`src/rtl/pc_fetch_queue.sv`:
```
// Purpose: program counter plus a fall-through queue of fetched {pc, instr} pairs for decode.
// Latency: a fetched word is enqueued on the edge that fetches it and is visible to decode the next cycle.
// Backpressure: out_ready low holds the head; when full, fetch stalls unless a pop frees a slot that same cycle.
module pc_fetch_queue #(
  parameter int               DEPTH    = 4,
  parameter int               XLEN     = 32,
  parameter logic [XLEN-1:0]  RESET_PC = '0
) (
  input  logic                       clk,
  input  logic                       reset,
  input  logic                       fetch_en,
  output logic [XLEN-1:0]            imem_addr,
  input  logic [XLEN-1:0]            imem_rdata,
  input  logic                       redirect_valid,
  input  logic [XLEN-1:0]            redirect_pc,
  output logic                       out_valid,
  input  logic                       out_ready,
  output logic [XLEN-1:0]            out_pc,
  output logic [XLEN-1:0]            out_instr,
  output logic [$clog2(DEPTH+1)-1:0] count
);

  localparam int CW = $clog2(DEPTH + 1);
  localparam int PW = (DEPTH > 1) ? $clog2(DEPTH) : 1;
  localparam logic [CW-1:0] DEPTH_C  = CW'(DEPTH);
  localparam logic [PW-1:0] LAST_IDX = PW'(DEPTH - 1);
  // Redirect targets are forced to word alignment by clearing the low two bits.
  localparam logic [XLEN-1:0] ALIGN_MASK = ~(XLEN'(3));

  logic [XLEN-1:0] pc_q, pc_d;
  logic [PW-1:0]   head_q, head_d;
  logic [PW-1:0]   tail_q, tail_d;
  logic [CW-1:0]   count_q, count_d;

  // Queue storage is never reset: entries are only visible when count says so.
  logic [XLEN-1:0] ent_pc_q    [DEPTH];
  logic [XLEN-1:0] ent_instr_q [DEPTH];

  logic push;
  logic pop;

  // Pointers wrap explicitly so non-power-of-two depths work.
  function automatic logic [PW-1:0] ptr_inc(input logic [PW-1:0] p);
    return (p == LAST_IDX) ? '0 : p + PW'(1);
  endfunction

  assign imem_addr = pc_q;
  assign count     = count_q;
  assign out_pc    = ent_pc_q[head_q];
  assign out_instr = ent_instr_q[head_q];

  // Handshakes and next-state: a redirect overrides push, pop and the pc step.
  always_comb begin
    out_valid = (count_q != '0) & ~redirect_valid;
    pop       = out_valid & out_ready;
    push      = fetch_en & ~redirect_valid & ((count_q < DEPTH_C) | pop);

    pc_d    = pc_q;
    head_d  = head_q;
    tail_d  = tail_q;
    count_d = count_q;

    if (redirect_valid) begin
      pc_d    = redirect_pc & ALIGN_MASK;
      head_d  = '0;
      tail_d  = '0;
      count_d = '0;
    end else begin
      if (push) begin
        pc_d   = pc_q + XLEN'(4);
        tail_d = ptr_inc(tail_q);
      end
      if (pop) begin
        head_d = ptr_inc(head_q);
      end
      case ({push, pop})
        2'b10:   count_d = count_q + CW'(1);
        2'b01:   count_d = count_q - CW'(1);
        default: count_d = count_q;
      endcase
    end
  end

  // Control state: asynchronous reset returns to the boot pc with an empty queue.
  always_ff @(posedge clk or posedge reset) begin
    if (reset) begin
      pc_q    <= RESET_PC;
      head_q  <= '0;
      tail_q  <= '0;
      count_q <= '0;
    end else begin
      pc_q    <= pc_d;
      head_q  <= head_d;
      tail_q  <= tail_d;
      count_q <= count_d;
    end
  end

  // Capture the pc and the same-cycle instruction word at the tail on each push.
  always_ff @(posedge clk) begin
    if (push) begin
      ent_pc_q[tail_q]    <= pc_q;
      ent_instr_q[tail_q] <= imem_rdata;
    end
  end

endmodule
```
`config.mk`:
```
export PLATFORM = ihp-sg13g2
export DESIGN_NAME = pc_fetch_queue
export DESIGN_NICKNAME = d
export VERILOG_FILES = /design/src/rtl/pc_fetch_queue.sv
export SDC_FILE = /design/constraint.sdc
export NUM_CORES = 1
export LEC_CHECK = 0
export BUFFER_PORTS_ARGS = -buffer_cell sg13g2_buf_2
export CORE_UTILIZATION = 39
export DETAILED_ROUTE_END_ITERATION = 8
export PLACE_DENSITY = 0.62
export RECOVER_POWER = 25
export SYNTH_ARGS = -nofsm -noshare
export SYNTH_HDL_FRONTEND = slang
export SYNTH_SLANG_ARGS = --single-unit
export TNS_END_PERCENT = 100
```
`constraint.sdc`:
```
create_clock -name clk -period 1.53 [get_ports clk]
set_input_delay 0.306 -clock clk [delete_from_list [all_inputs] [get_ports clk]]
set_output_delay 0.306 -clock clk [all_outputs]
set_load 0.02 [all_outputs]
```
==> out/metrics.cfg, run 1 <==
[outcome]
status = completed

[clock_network]
htreeDepth = 3
clk_pin_slew_worst_paths_ns = 0.03
cts_buffers = 45
cts_sinks = 285
clk_latency_ns = 0.31
cts_tree = built
root_buffer = buf_8
cts_max_path_buffers = 3

[timing]
slew_viol_final = 0
fanout_violations = 0
worst_slew_pin_slew_ns = 0.338
slew-limit-headroom_pct = 86.5
min_period_ns = 1.42
holdWs_ns = 0.158
final-hold-violation-count = 0
clock.fmax_mhz = 707
finalClockSkew_ns = 0.0118
setup_slack_ns = 0.115
finalSetupViolCount = 0
rsz0062_at_grt = false
period_share_pct = 92.5

[drt]
drc = 0
drt-initial-drc-count = 286
dr_wl_metal3_um = 20100
drtPass1Iterations = 4
wl_per_cell_um = 31.0
wl_metal2_um = 22500
vias = 7825
ant_nets = 0
metal4WireLength_um = 199
vias_per_cell = 5.68
wl_um = 42800

[power_and_ir_drop]
internal_power_mw = 19.0
pwr-share-seq_pct = 58.0
sw_frac_of_total_pct = 18.3
ir_drop_mv = 6.83
power.combinational.fraction_pct = 14.1
switching_power_mw = 4.25
pwr-share-clk_pct = 28.0
cellLeakagePower_nw = 2080
power.density_nw_per_um2 = 784
finalPower_mw = 23.2

[grt]
grt_pass1_vias = 8862
antenna_found_initial = 0
grt_max_degree = 9
gr-total-overflow = 0
grt_pass1_wl_um = 64600
grt.total_usage_pct = 7.09

[flow_run]
drv_cap = 0

[die]
die_w_um = 281
start_util_pct = 39.7
tapcell.inserted = 0
chipHeight_um = 281
coreArea_um2 = 59300
num_rows = 64
boundaryPins = 169
design.die.area_um2 = 78800

[finish]
antenna_cells = 0
nets = 1444
syn_to_final_growth_pct = 25.8
stdcell_count = 1378
drive_gt1_share_pct = 18.9
final_util_pct = 49.9

[place]
numPortBuffers = 162
dpl.hpwl_um = 32300
gp_congestion = 0.541
dp_slack_ns = -0.0634
dp.cells = 1324

[synthesis]
yosysMostFrequentCell = dfrbpq_1
syn_inst = 878
ys_seq_area_share_pct = 59.3
ys_seq_elements = 285
synth_top_area_cell = dfrbpq_1
synth_top_area_share_pct = 59.3
synth_area_leaders = dfrbpq_1 (59%), mux2_1 (19%), mux4_1 (10%)
syn_area_um2 = 23500
ys.flop_type = dfrbpq_1
synth_commonest_cells = dfrbpq_1 (285), mux2_1 (249), mux4_1 (62)
ys_types = 31
ys_warn_count = 1
post_synth.cell_area_avg_um2 = 26.8

[critical_path]
crit_path_top_delay_cell = nor4_2
critPathRequiredTime_ns = 1.71
start_kind = flip-flop
cp_max_fo = 5
path_common_cell = nand4_1
crit_buf_inv = 1
critPathArrivalTime_ns = 1.59
cp-end-kind = flip-flop
crit_family = simple AND/OR/NAND/NOR gates
max_stage_delay_ns = 0.29
crit_chain = nand4_1 -> nor4_2 -> buf_1 -> nand4_1 -> xor2_1 -> o21ai_1
path_class = reg -> reg

[hold_path]
hold_path.class = in -> reg

-- worst reg2reg max path: cells and delay by family (launching register included) --
kind	cells	stage delay, ns
simple gates	3	0.68
buf+inv	1	0.19
flops	1	0.18
xor+xnor	1	0.14
compound gates	1	0.10
-- cells by family after synthesis --
logic type / share of synthesized area, %
AOI/OAI and AO/OA: 1.58
xor gates and xnor gates: 1.97
buffers and inverters: 3.71
DFF: 59.3
muxes: 29.2
other: 0.0617
and+or+nand+nor: 4.12
-- cell type report --
cell class                      count  area (um^2)
Timing Repair Buffer              292         3020
Fill cell                        3179        29700
Clock buffer                       50         2050
Tie cell                          252         1830
Inverter                           10         54.4
Multi-Input combinational cell    489         8690
Sequential cell                   285        14000
-- repair_timing --
action,CTS,global route
hold buffers,0,0
setup buffers,0,4
pin swaps,0,0
endpoints found under the setup margin,59,50
resized for setup,15,15
-- worst paths after layout --
kind	startpoint	end	slack (ns)	cells after the start
min in group asynchronous	reset	count[0]$_DFFE_PP0P_	0.38	2
max reg2reg	imem_addr[10]$_DFFE_PP0P_	imem_addr[25]$_DFFE_PP0P_	0.11	6
min reg2reg	ent_pc_q[3][18]$_DFFE_PP_	ent_pc_q[3][18]$_DFFE_PP_	0.29	2
max	imem_addr[10]$_DFFE_PP0P_	imem_addr[25]$_DFFE_PP0P_	0.11	6
min	redirect_pc[17]	imem_addr[17]$_DFFE_PP0P_	0.16	3
max in group asynchronous	reset	imem_addr[31]$_DFFE_PP0P_	0.56	4
-- registers in the layout, summed over array words and instances, names as in the netlist --
signal and count:
ent_instr_q 128, ent_pc_q 120, imem_addr 30, count 3, head_q 2, tail_q 2
-- power by group through the flow --
stage | Sequential (mW) | Clock (mW) | Combinational, mW
floorplan | 13.3 | 0 | 2.31
global placement | 13.5 | 0 | 3.20
detailed placement | 13.6 | 0 | 3.25
CTS | 13.5 | 6.56 | 3.30
global route | 13.6 | 6.84 | 3.56
finish | 13.5 | 6.49 | 3.27
-- through the flow --
step	cell area [um^2]	TNS [ns]
6_report	29600	0
3_5_place_dp	27500	-2.48
4_1_cts	29600	-0.00395
5_1_grt	29600	0
3_3_place_gp	27500	-0.388
2_1_floorplan	25400	0
-- layout by cell type (no fill, tap or decap), types with 3 or more instances in the layout --
master    synthesis  layout
nor4_1            3       3
buf_4             3      13
nand3_1           9       9
a21oi_1           3       3
tiehi             1     248
xnor2_1           9       9
nor2_1           12      12
xor2_1           23      23
tielo             1       4
nand4_1          21      21
and2_1            5       5
buf_1            50      85
nand2b_1          3       3
nor3_1            4       4
buf_16            0      41
and3_1            5       5
dfrbpq_1        285     283
buf_2            35     164
mux4_1           62      62
o21ai_1          34      34
mux2_1          249     249
nand2_1          37      37
inv_1            10      10
buf_8             4      39
-- metal layers --
metal	share of wire, %	track usage (%)
Metal5	0	0
Metal4	0.47	0.0328
Metal3	47	12.2
Metal2	53	16.5
No activity file was read; power rests on OpenSTA's default activity.
==> run 2: changes to the inputs <==
- PLACE_DENSITY: 0.62 -> 0.56
==> run 2 against run 1 <==
Net effect: largest cell class unchanged; clock power about the same; critical path type is now reg -> out; wire length increased by 1.2%; via count decreased by 1.7%; non-clock buffer count increased by 1; hold slack improved by 0.013 ns; global-route usage increased by 0.11 points; maximum frequency decreased by 2.1%.
==> out/metrics.cfg, run 2 (synthesized netlist as in run 1, its figures left out) <==
[drt]
drc = 0
vias = 7695
wl_metal2_um = 23000
dr_wl_metal3_um = 20100
metal4WireLength_um = 172
vias_per_cell = 5.58
wl_per_cell_um = 31.4
drtPass1Iterations = 4
wl_um = 43300
ant_nets = 0
drt-initial-drc-count = 249

[power_and_ir_drop]
finalPower_mw = 23.1
cellLeakagePower_nw = 2080
power.density_nw_per_um2 = 785
ir_drop_mv = 6.96

[finish]
largest_register_ffs = 128
stdcell_count = 1379
syn_to_final_growth_pct = 25.2
final_common_cell = dfrbpq_1
most-common-layout-cells = dfrbpq_1 (284), mux2_1 (249), tiehi (248)
regMostFlops = ent_instr_q
nets = 1445
drive_gt1_share_pct = 18.8
antenna_cells = 0
fill_cells = 3193

[critical_path]
max_stage_delay_ns = 0.26
cp_max_fo = 8
crit_family = buffers and inverters
path_class = reg -> out
crit_buf_inv = 3
start_kind = flip-flop
critPathArrivalTime_ns = 1.14
crit_chain = buf_8 -> buf_4 -> mux4_1 -> buf_2
cp-end-kind = output pin
critPathRequiredTime_ns = 1.22
crit_path_top_delay_cell = mux4_1

[place]
dp_slack_ns = -0.204
gp_congestion = 0.506
numPortBuffers = 162
dp.cells = 1326
dpl.hpwl_um = 32500

[die]
num_rows = 64
design.die.area_um2 = 78800
tapcell.inserted = 0
boundaryPins = 169
coreArea_um2 = 59300
chipHeight_um = 281
start_util_pct = 39.7
die_w_um = 281

[outcome]
status = completed

[timing]
fanout_violations = 0
worst_slew_pin_slew_ns = 0.376
slew_viol_final = 0
finalSetupViolCount = 0
period_share_pct = 94.5
clock.fmax_mhz = 692
slew-limit-headroom_pct = 85.0
final-hold-violation-count = 0
setup_slack_ns = 0.0843
rsz0062_at_grt = true
holdWs_ns = 0.171
finalClockSkew_ns = 0.0124
min_period_ns = 1.45

[clock_network]
cts_tree = built
clk_latency_ns = 0.31
cts_sinks = 285
hold_buffers = 0
cts_buffers = 45
htreeDepth = 3
clk_pin_slew_worst_paths_ns = 0.03
cts_max_path_buffers = 3
root_buffer = buf_8

[flow_run]
drv_cap = 0

[hold_path]
hold_path.class = in -> reg

[grt]
grt_pass1_wl_um = 64900
grt_pass1_vias = 8760
gr-total-overflow = 0
antenna_found_initial = 0
grt.total_usage_pct = 7.20
grt_max_degree = 9

[run 2: cell count changes in the layout (fill, tap and decap cells not counted)]
cell and delta:
dfrbpq_2 -1, buf_2 +7, buf_1 +1, dfrbpq_1 +1, buf_8 -12, buf_4 +5
[run 2: power breakdown]
part	switching [mW]	internal, mW
Sequential	0.663	12.8
Clock	2.21	4.26
Combinational	1.31	1.91
Total	4.19	18.9
[run 2: per-stage QoR]
step / util, % / area, um^2 / TNS [ns]
CTS: 49.7 / 29500 / 0
floorplan: - / 25400 / 0
finish: 49.7 / 29500 / 0
global placement: 46.1 / 27300 / -4.14
detailed placement: 46.1 / 27300 / -9.86
global route: 49.7 / 29500 / -0.145
[run 2: timing repair]
action                     4_1_cts  5_1_grt
pin swaps                        0        1
setup buffers                    0        3
hold endpoints to repair         0        0
gates cloned                     0        0
setup endpoints to repair       58       34
resized for setup               16        7
[run 2: routing by layer]
metal   share of wire (%)  vias up  global-route usage (%)
Metal4               0.40        0                       0
Metal1                  -     4227                       -
Metal2                 53     3442                    16.9
Metal5                  0        -                       0
Metal3                 47       26                    12.3
[run 2: path summary, 6_finish.rpt]
check / from / endpoint / slack, ns / cells past startpoint
worst max-delay path: head_q[0]$_DFFE_PP0P_ / out_pc[30] / 0.08 / 4
worst min-delay path: redirect_pc[20] / imem_addr[20]$_DFFE_PP0P_ / 0.17 / 3
worst max register to register: imem_addr[10]$_DFFE_PP0P_ / imem_addr[27]$_DFFE_PP0P_ / 0.14 / 8
worst min register to register: ent_pc_q[3][18]$_DFFE_PP_ / ent_pc_q[3][18]$_DFFE_PP_ / 0.29 / 2
max in group asynchronous: reset / imem_addr[3]$_DFFE_PP0P_ / 0.63 / 4
min in group asynchronous: reset / imem_addr[11]$_DFFE_PP0P_ / 0.42 / 2
[run 2: worst register-to-register path: stages (launching register included)]
cell and delay, ns:
dfrbpq_1 0.19, nand4_1 0.25, nor4_2 0.14, buf_2 0.14, buf_1 0.09, buf_1 0.10, nand4_1 0.14, xor2_1 0.13
o21ai_1 0.08
[run 2: layout make-up]
type / count / area (um^2) / area share, %
repair buffers: 293 / 2880 / 9.78
tie cells: 252 / 1830 / 6.21
flip-flops and latches: 285 / 14000 / 47.4
clock buffers: 50 / 2050 / 6.96
inverters: 10 / 54.4 / 0.185
multi-input cells: 489 / 8690 / 29.5
==> run 3: changes to the inputs <==
- ABC_AREA: not set -> 1
==> run 3 against run 2 <==
Net effect: the run now ends with negative setup slack unresolved; die area is 0.13% higher; hold slack improved by 0.026 ns; combinational power grew 140%; largest cell class unchanged; largest power group unchanged.
==> out/metrics.cfg, run 3 <==
[outcome]
status = finished with violations
violations = negative setup slack

[synthesis]
syn_inst = 1445
synth_xor_area_share_pct = 0.801
post_synth.cell_area_avg_um2 = 16.3
ys_warn_count = 1
ys_types = 23
muxShareOfSynthArea_pct = 0
synthSimpleGateAreaFrac_pct = 14.5
synth_top_area_share_pct = 59.2
syn_area_um2 = 23600
ys.flop_type = dfrbpq_1
ys_seq_elements = 285
ys_seq_area_share_pct = 59.2
synth_commonest_cells = nand2_1 (402), dfrbpq_1 (285), o21ai_1 (279)
yosysMostFrequentCell = nand2_1
synth_top_area_cell = dfrbpq_1
synth-compound-area-share_pct = 20.2
synth_comb_area_leader = compound AO/OA/AOI/OAI gates
synth_area_leaders = dfrbpq_1 (59%), nand2_1 (12%), o21ai_1 (11%)

[die]
num_rows = 64
coreArea_um2 = 59300
start_util_pct = 39.7
tapcell.inserted = 0
boundaryPins = 169
chipHeight_um = 281
die_w_um = 281
design.die.area_um2 = 78900

[finish]
drive_gt1_share_pct = 20.0
fill_cells = 3361
final_common_cell = nand2_1
regMostFlops = ent_instr_q
antenna_cells = 0
syn_to_final_growth_pct = 37.1
final_util_pct = 54.5
largest_register_ffs = 128
most-common-layout-cells = nand2_1 (370), o21ai_1 (279), dfrbpq_1 (279)
nets = 2144

[drt]
drtPass1Iterations = 4
drc = 0
wl_um = 51300
wl_per_cell_um = 24.7
vias = 11400
ant_nets = 0
vias_per_cell = 5.50
drt-initial-drc-count = 419

[critical_path]
crit_chain = nand2_2 -> nor3_2 -> nand4_1 -> buf_4 -> nor3_2 -> nand4_1 -> nor3_2 -> nand4_1 -> buf_2 -> nor3_2 -> nand3_1 -> nor3_2 -> nand3_1 -> buf_4 -> nor3_2 -> nand2_2 -> nand2_2 -> nand3_1 -> nand2_1
path_class = reg -> reg
crit_buf_inv = 3
path_common_cell = nor3_2
crit_path_top_delay_cell = dfrbpq_2
start_kind = flip-flop
critPathArrivalTime_ns = 2.45
critPathRequiredTime_ns = 1.71
cp_max_fo = 3
cp-end-kind = flip-flop
max_stage_delay_ns = 0.19
crit_family = simple AND/OR/NAND/NOR gates

[place]
dp_slack_ns = -0.652
numPortBuffers = 162
dpl.hpwl_um = 38700
gp_congestion = 0.542

[power_and_ir_drop]
power.density_nw_per_um2 = 907
ir_drop_mv = 19.0
cellLeakagePower_nw = 1900

[timing]
slew_viol_final = 0
setup_slack_ns = -0.735
fanout_violations = 0
finalClockSkew_ns = 0.0132
clock.fmax_mhz = 442
period_share_pct = 148
min_period_ns = 2.26
finalSetupViolCount = 37
worst_slew_pin_slew_ns = 0.259
final-hold-violation-count = 0
slew-limit-headroom_pct = 89.7
rsz0062_at_grt = true

[clock_network]
root_buffer = buf_8
htreeDepth = 3
cts_tree = built
clk_pin_slew_worst_paths_ns = 0.03
cts_buffers = 45
clk_latency_ns = 0.31
hold_buffers = 0
cts_sinks = 285
cts_max_path_buffers = 3

[grt]
grt_pass1_vias = 11900
grt.total_usage_pct = 8.28
antenna_found_initial = 0
grt_max_degree = 9
grt_pass1_wl_um = 78800
gr-total-overflow = 0

[hold_path]
hold_path.class = in -> reg

[flow_run]
drv_cap = 0

## run 3: cell count changes in the layout (fill, tap and decap cells not counted), sizes merged, moves of 9 or more
cell and change:
buf +151, inv +67, o21ai +245, a22oi +90
a21oi +130, nand2 +367, nand3 +9, mux2 -249
xor2 -23, nand4 -18, mux4 -62
## run 3: cell families (layout without fill, tap and decap cells)
| kind of cell | count (synthesis) | after routing |
|---|---|---|
| compound gates | 505 | 505 |
| simple gates | 452 | 452 |
| buf+inv | 188 | 571 |
| other cells | 2 | 252 |
| flops | 285 | 285 |
| xor+xnor | 13 | 13 |
## run 3: layer usage
metal / wire, um / track usage (%)
Metal5: 0 / 0
Metal4: 638 / 0.0704
Metal3: 24300 / 14.4
Metal2: 26300 / 19.0
## run 3: path summary, 6_finish.rpt
kind / startpoint / end / slack [ns] / cells after the start
max: imem_addr[3]$_DFFE_PP0P_ / imem_addr[31]$_DFFE_PP0P_ / -0.73 / 19
min: redirect_pc[5] / imem_addr[5]$_DFFE_PP0P_ / 0.20 / 3
max reg2reg: imem_addr[3]$_DFFE_PP0P_ / imem_addr[31]$_DFFE_PP0P_ / -0.73 / 19
min reg2reg: ent_instr_q[0][7]$_DFFE_PP_ / ent_instr_q[0][7]$_DFFE_PP_ / 0.29 / 2
max in group asynchronous: reset / imem_addr[30]$_DFFE_PP0P_ / 0.80 / 3
min in group asynchronous: reset / imem_addr[17]$_DFFE_PP0P_ / 0.43 / 2
## run 3: through the flow
stage                     cells  instance area [um^2]  setup TNS (ns)  total power [mW]  hold WS (ns)
final                      2078                 32300           -6.99              29.3         0.197
after detailed placement   1990                 28600           -9.59              21.7         0.279
after CTS                  2078                 31300           -6.90              28.7         0.166
after floorplan            1695                 25500           -8.05              18.8         0.268
after global routing       2078                 32300          -42.90              30.7         0.172
after global placement     1990                 28600           -6.40              21.6         0.277
## run 3: final cells by class
| type | count | area (um^2) | share of cell area, % |
|---|---|---|---|
| sequential | 285 | 14000 | 43.2 |
| tie | 252 | 1830 | 5.66 |
| inverter | 77 | 439 | 1.36 |
| clock buffer | 50 | 2050 | 6.34 |
| timing repair buffer | 444 | 5410 | 16.7 |
| multi-input combinational | 970 | 8630 | 26.7 |
## run 3: worst min-delay path: cells and delay by family
family | cells | cell delay, ns
buf+inv | 1 | 0.06
simple gates | 2 | 0.11
## run 3: timing repair
action,4_1_cts,5_1_grt
gates resized for setup,90,142
setup endpoints to repair,80,162
setup buffers,41,24
pin swaps,22,47
## run 3: where the power goes
| group | internal, mW | total, mW | switching (mW) |
|---|---|---|---|
| logic | 3.52 | 7.70 | 4.18 |
| clock network | 4.26 | 6.51 | 2.24 |
| registers | 14.1 | 15.1 | 1.03 |
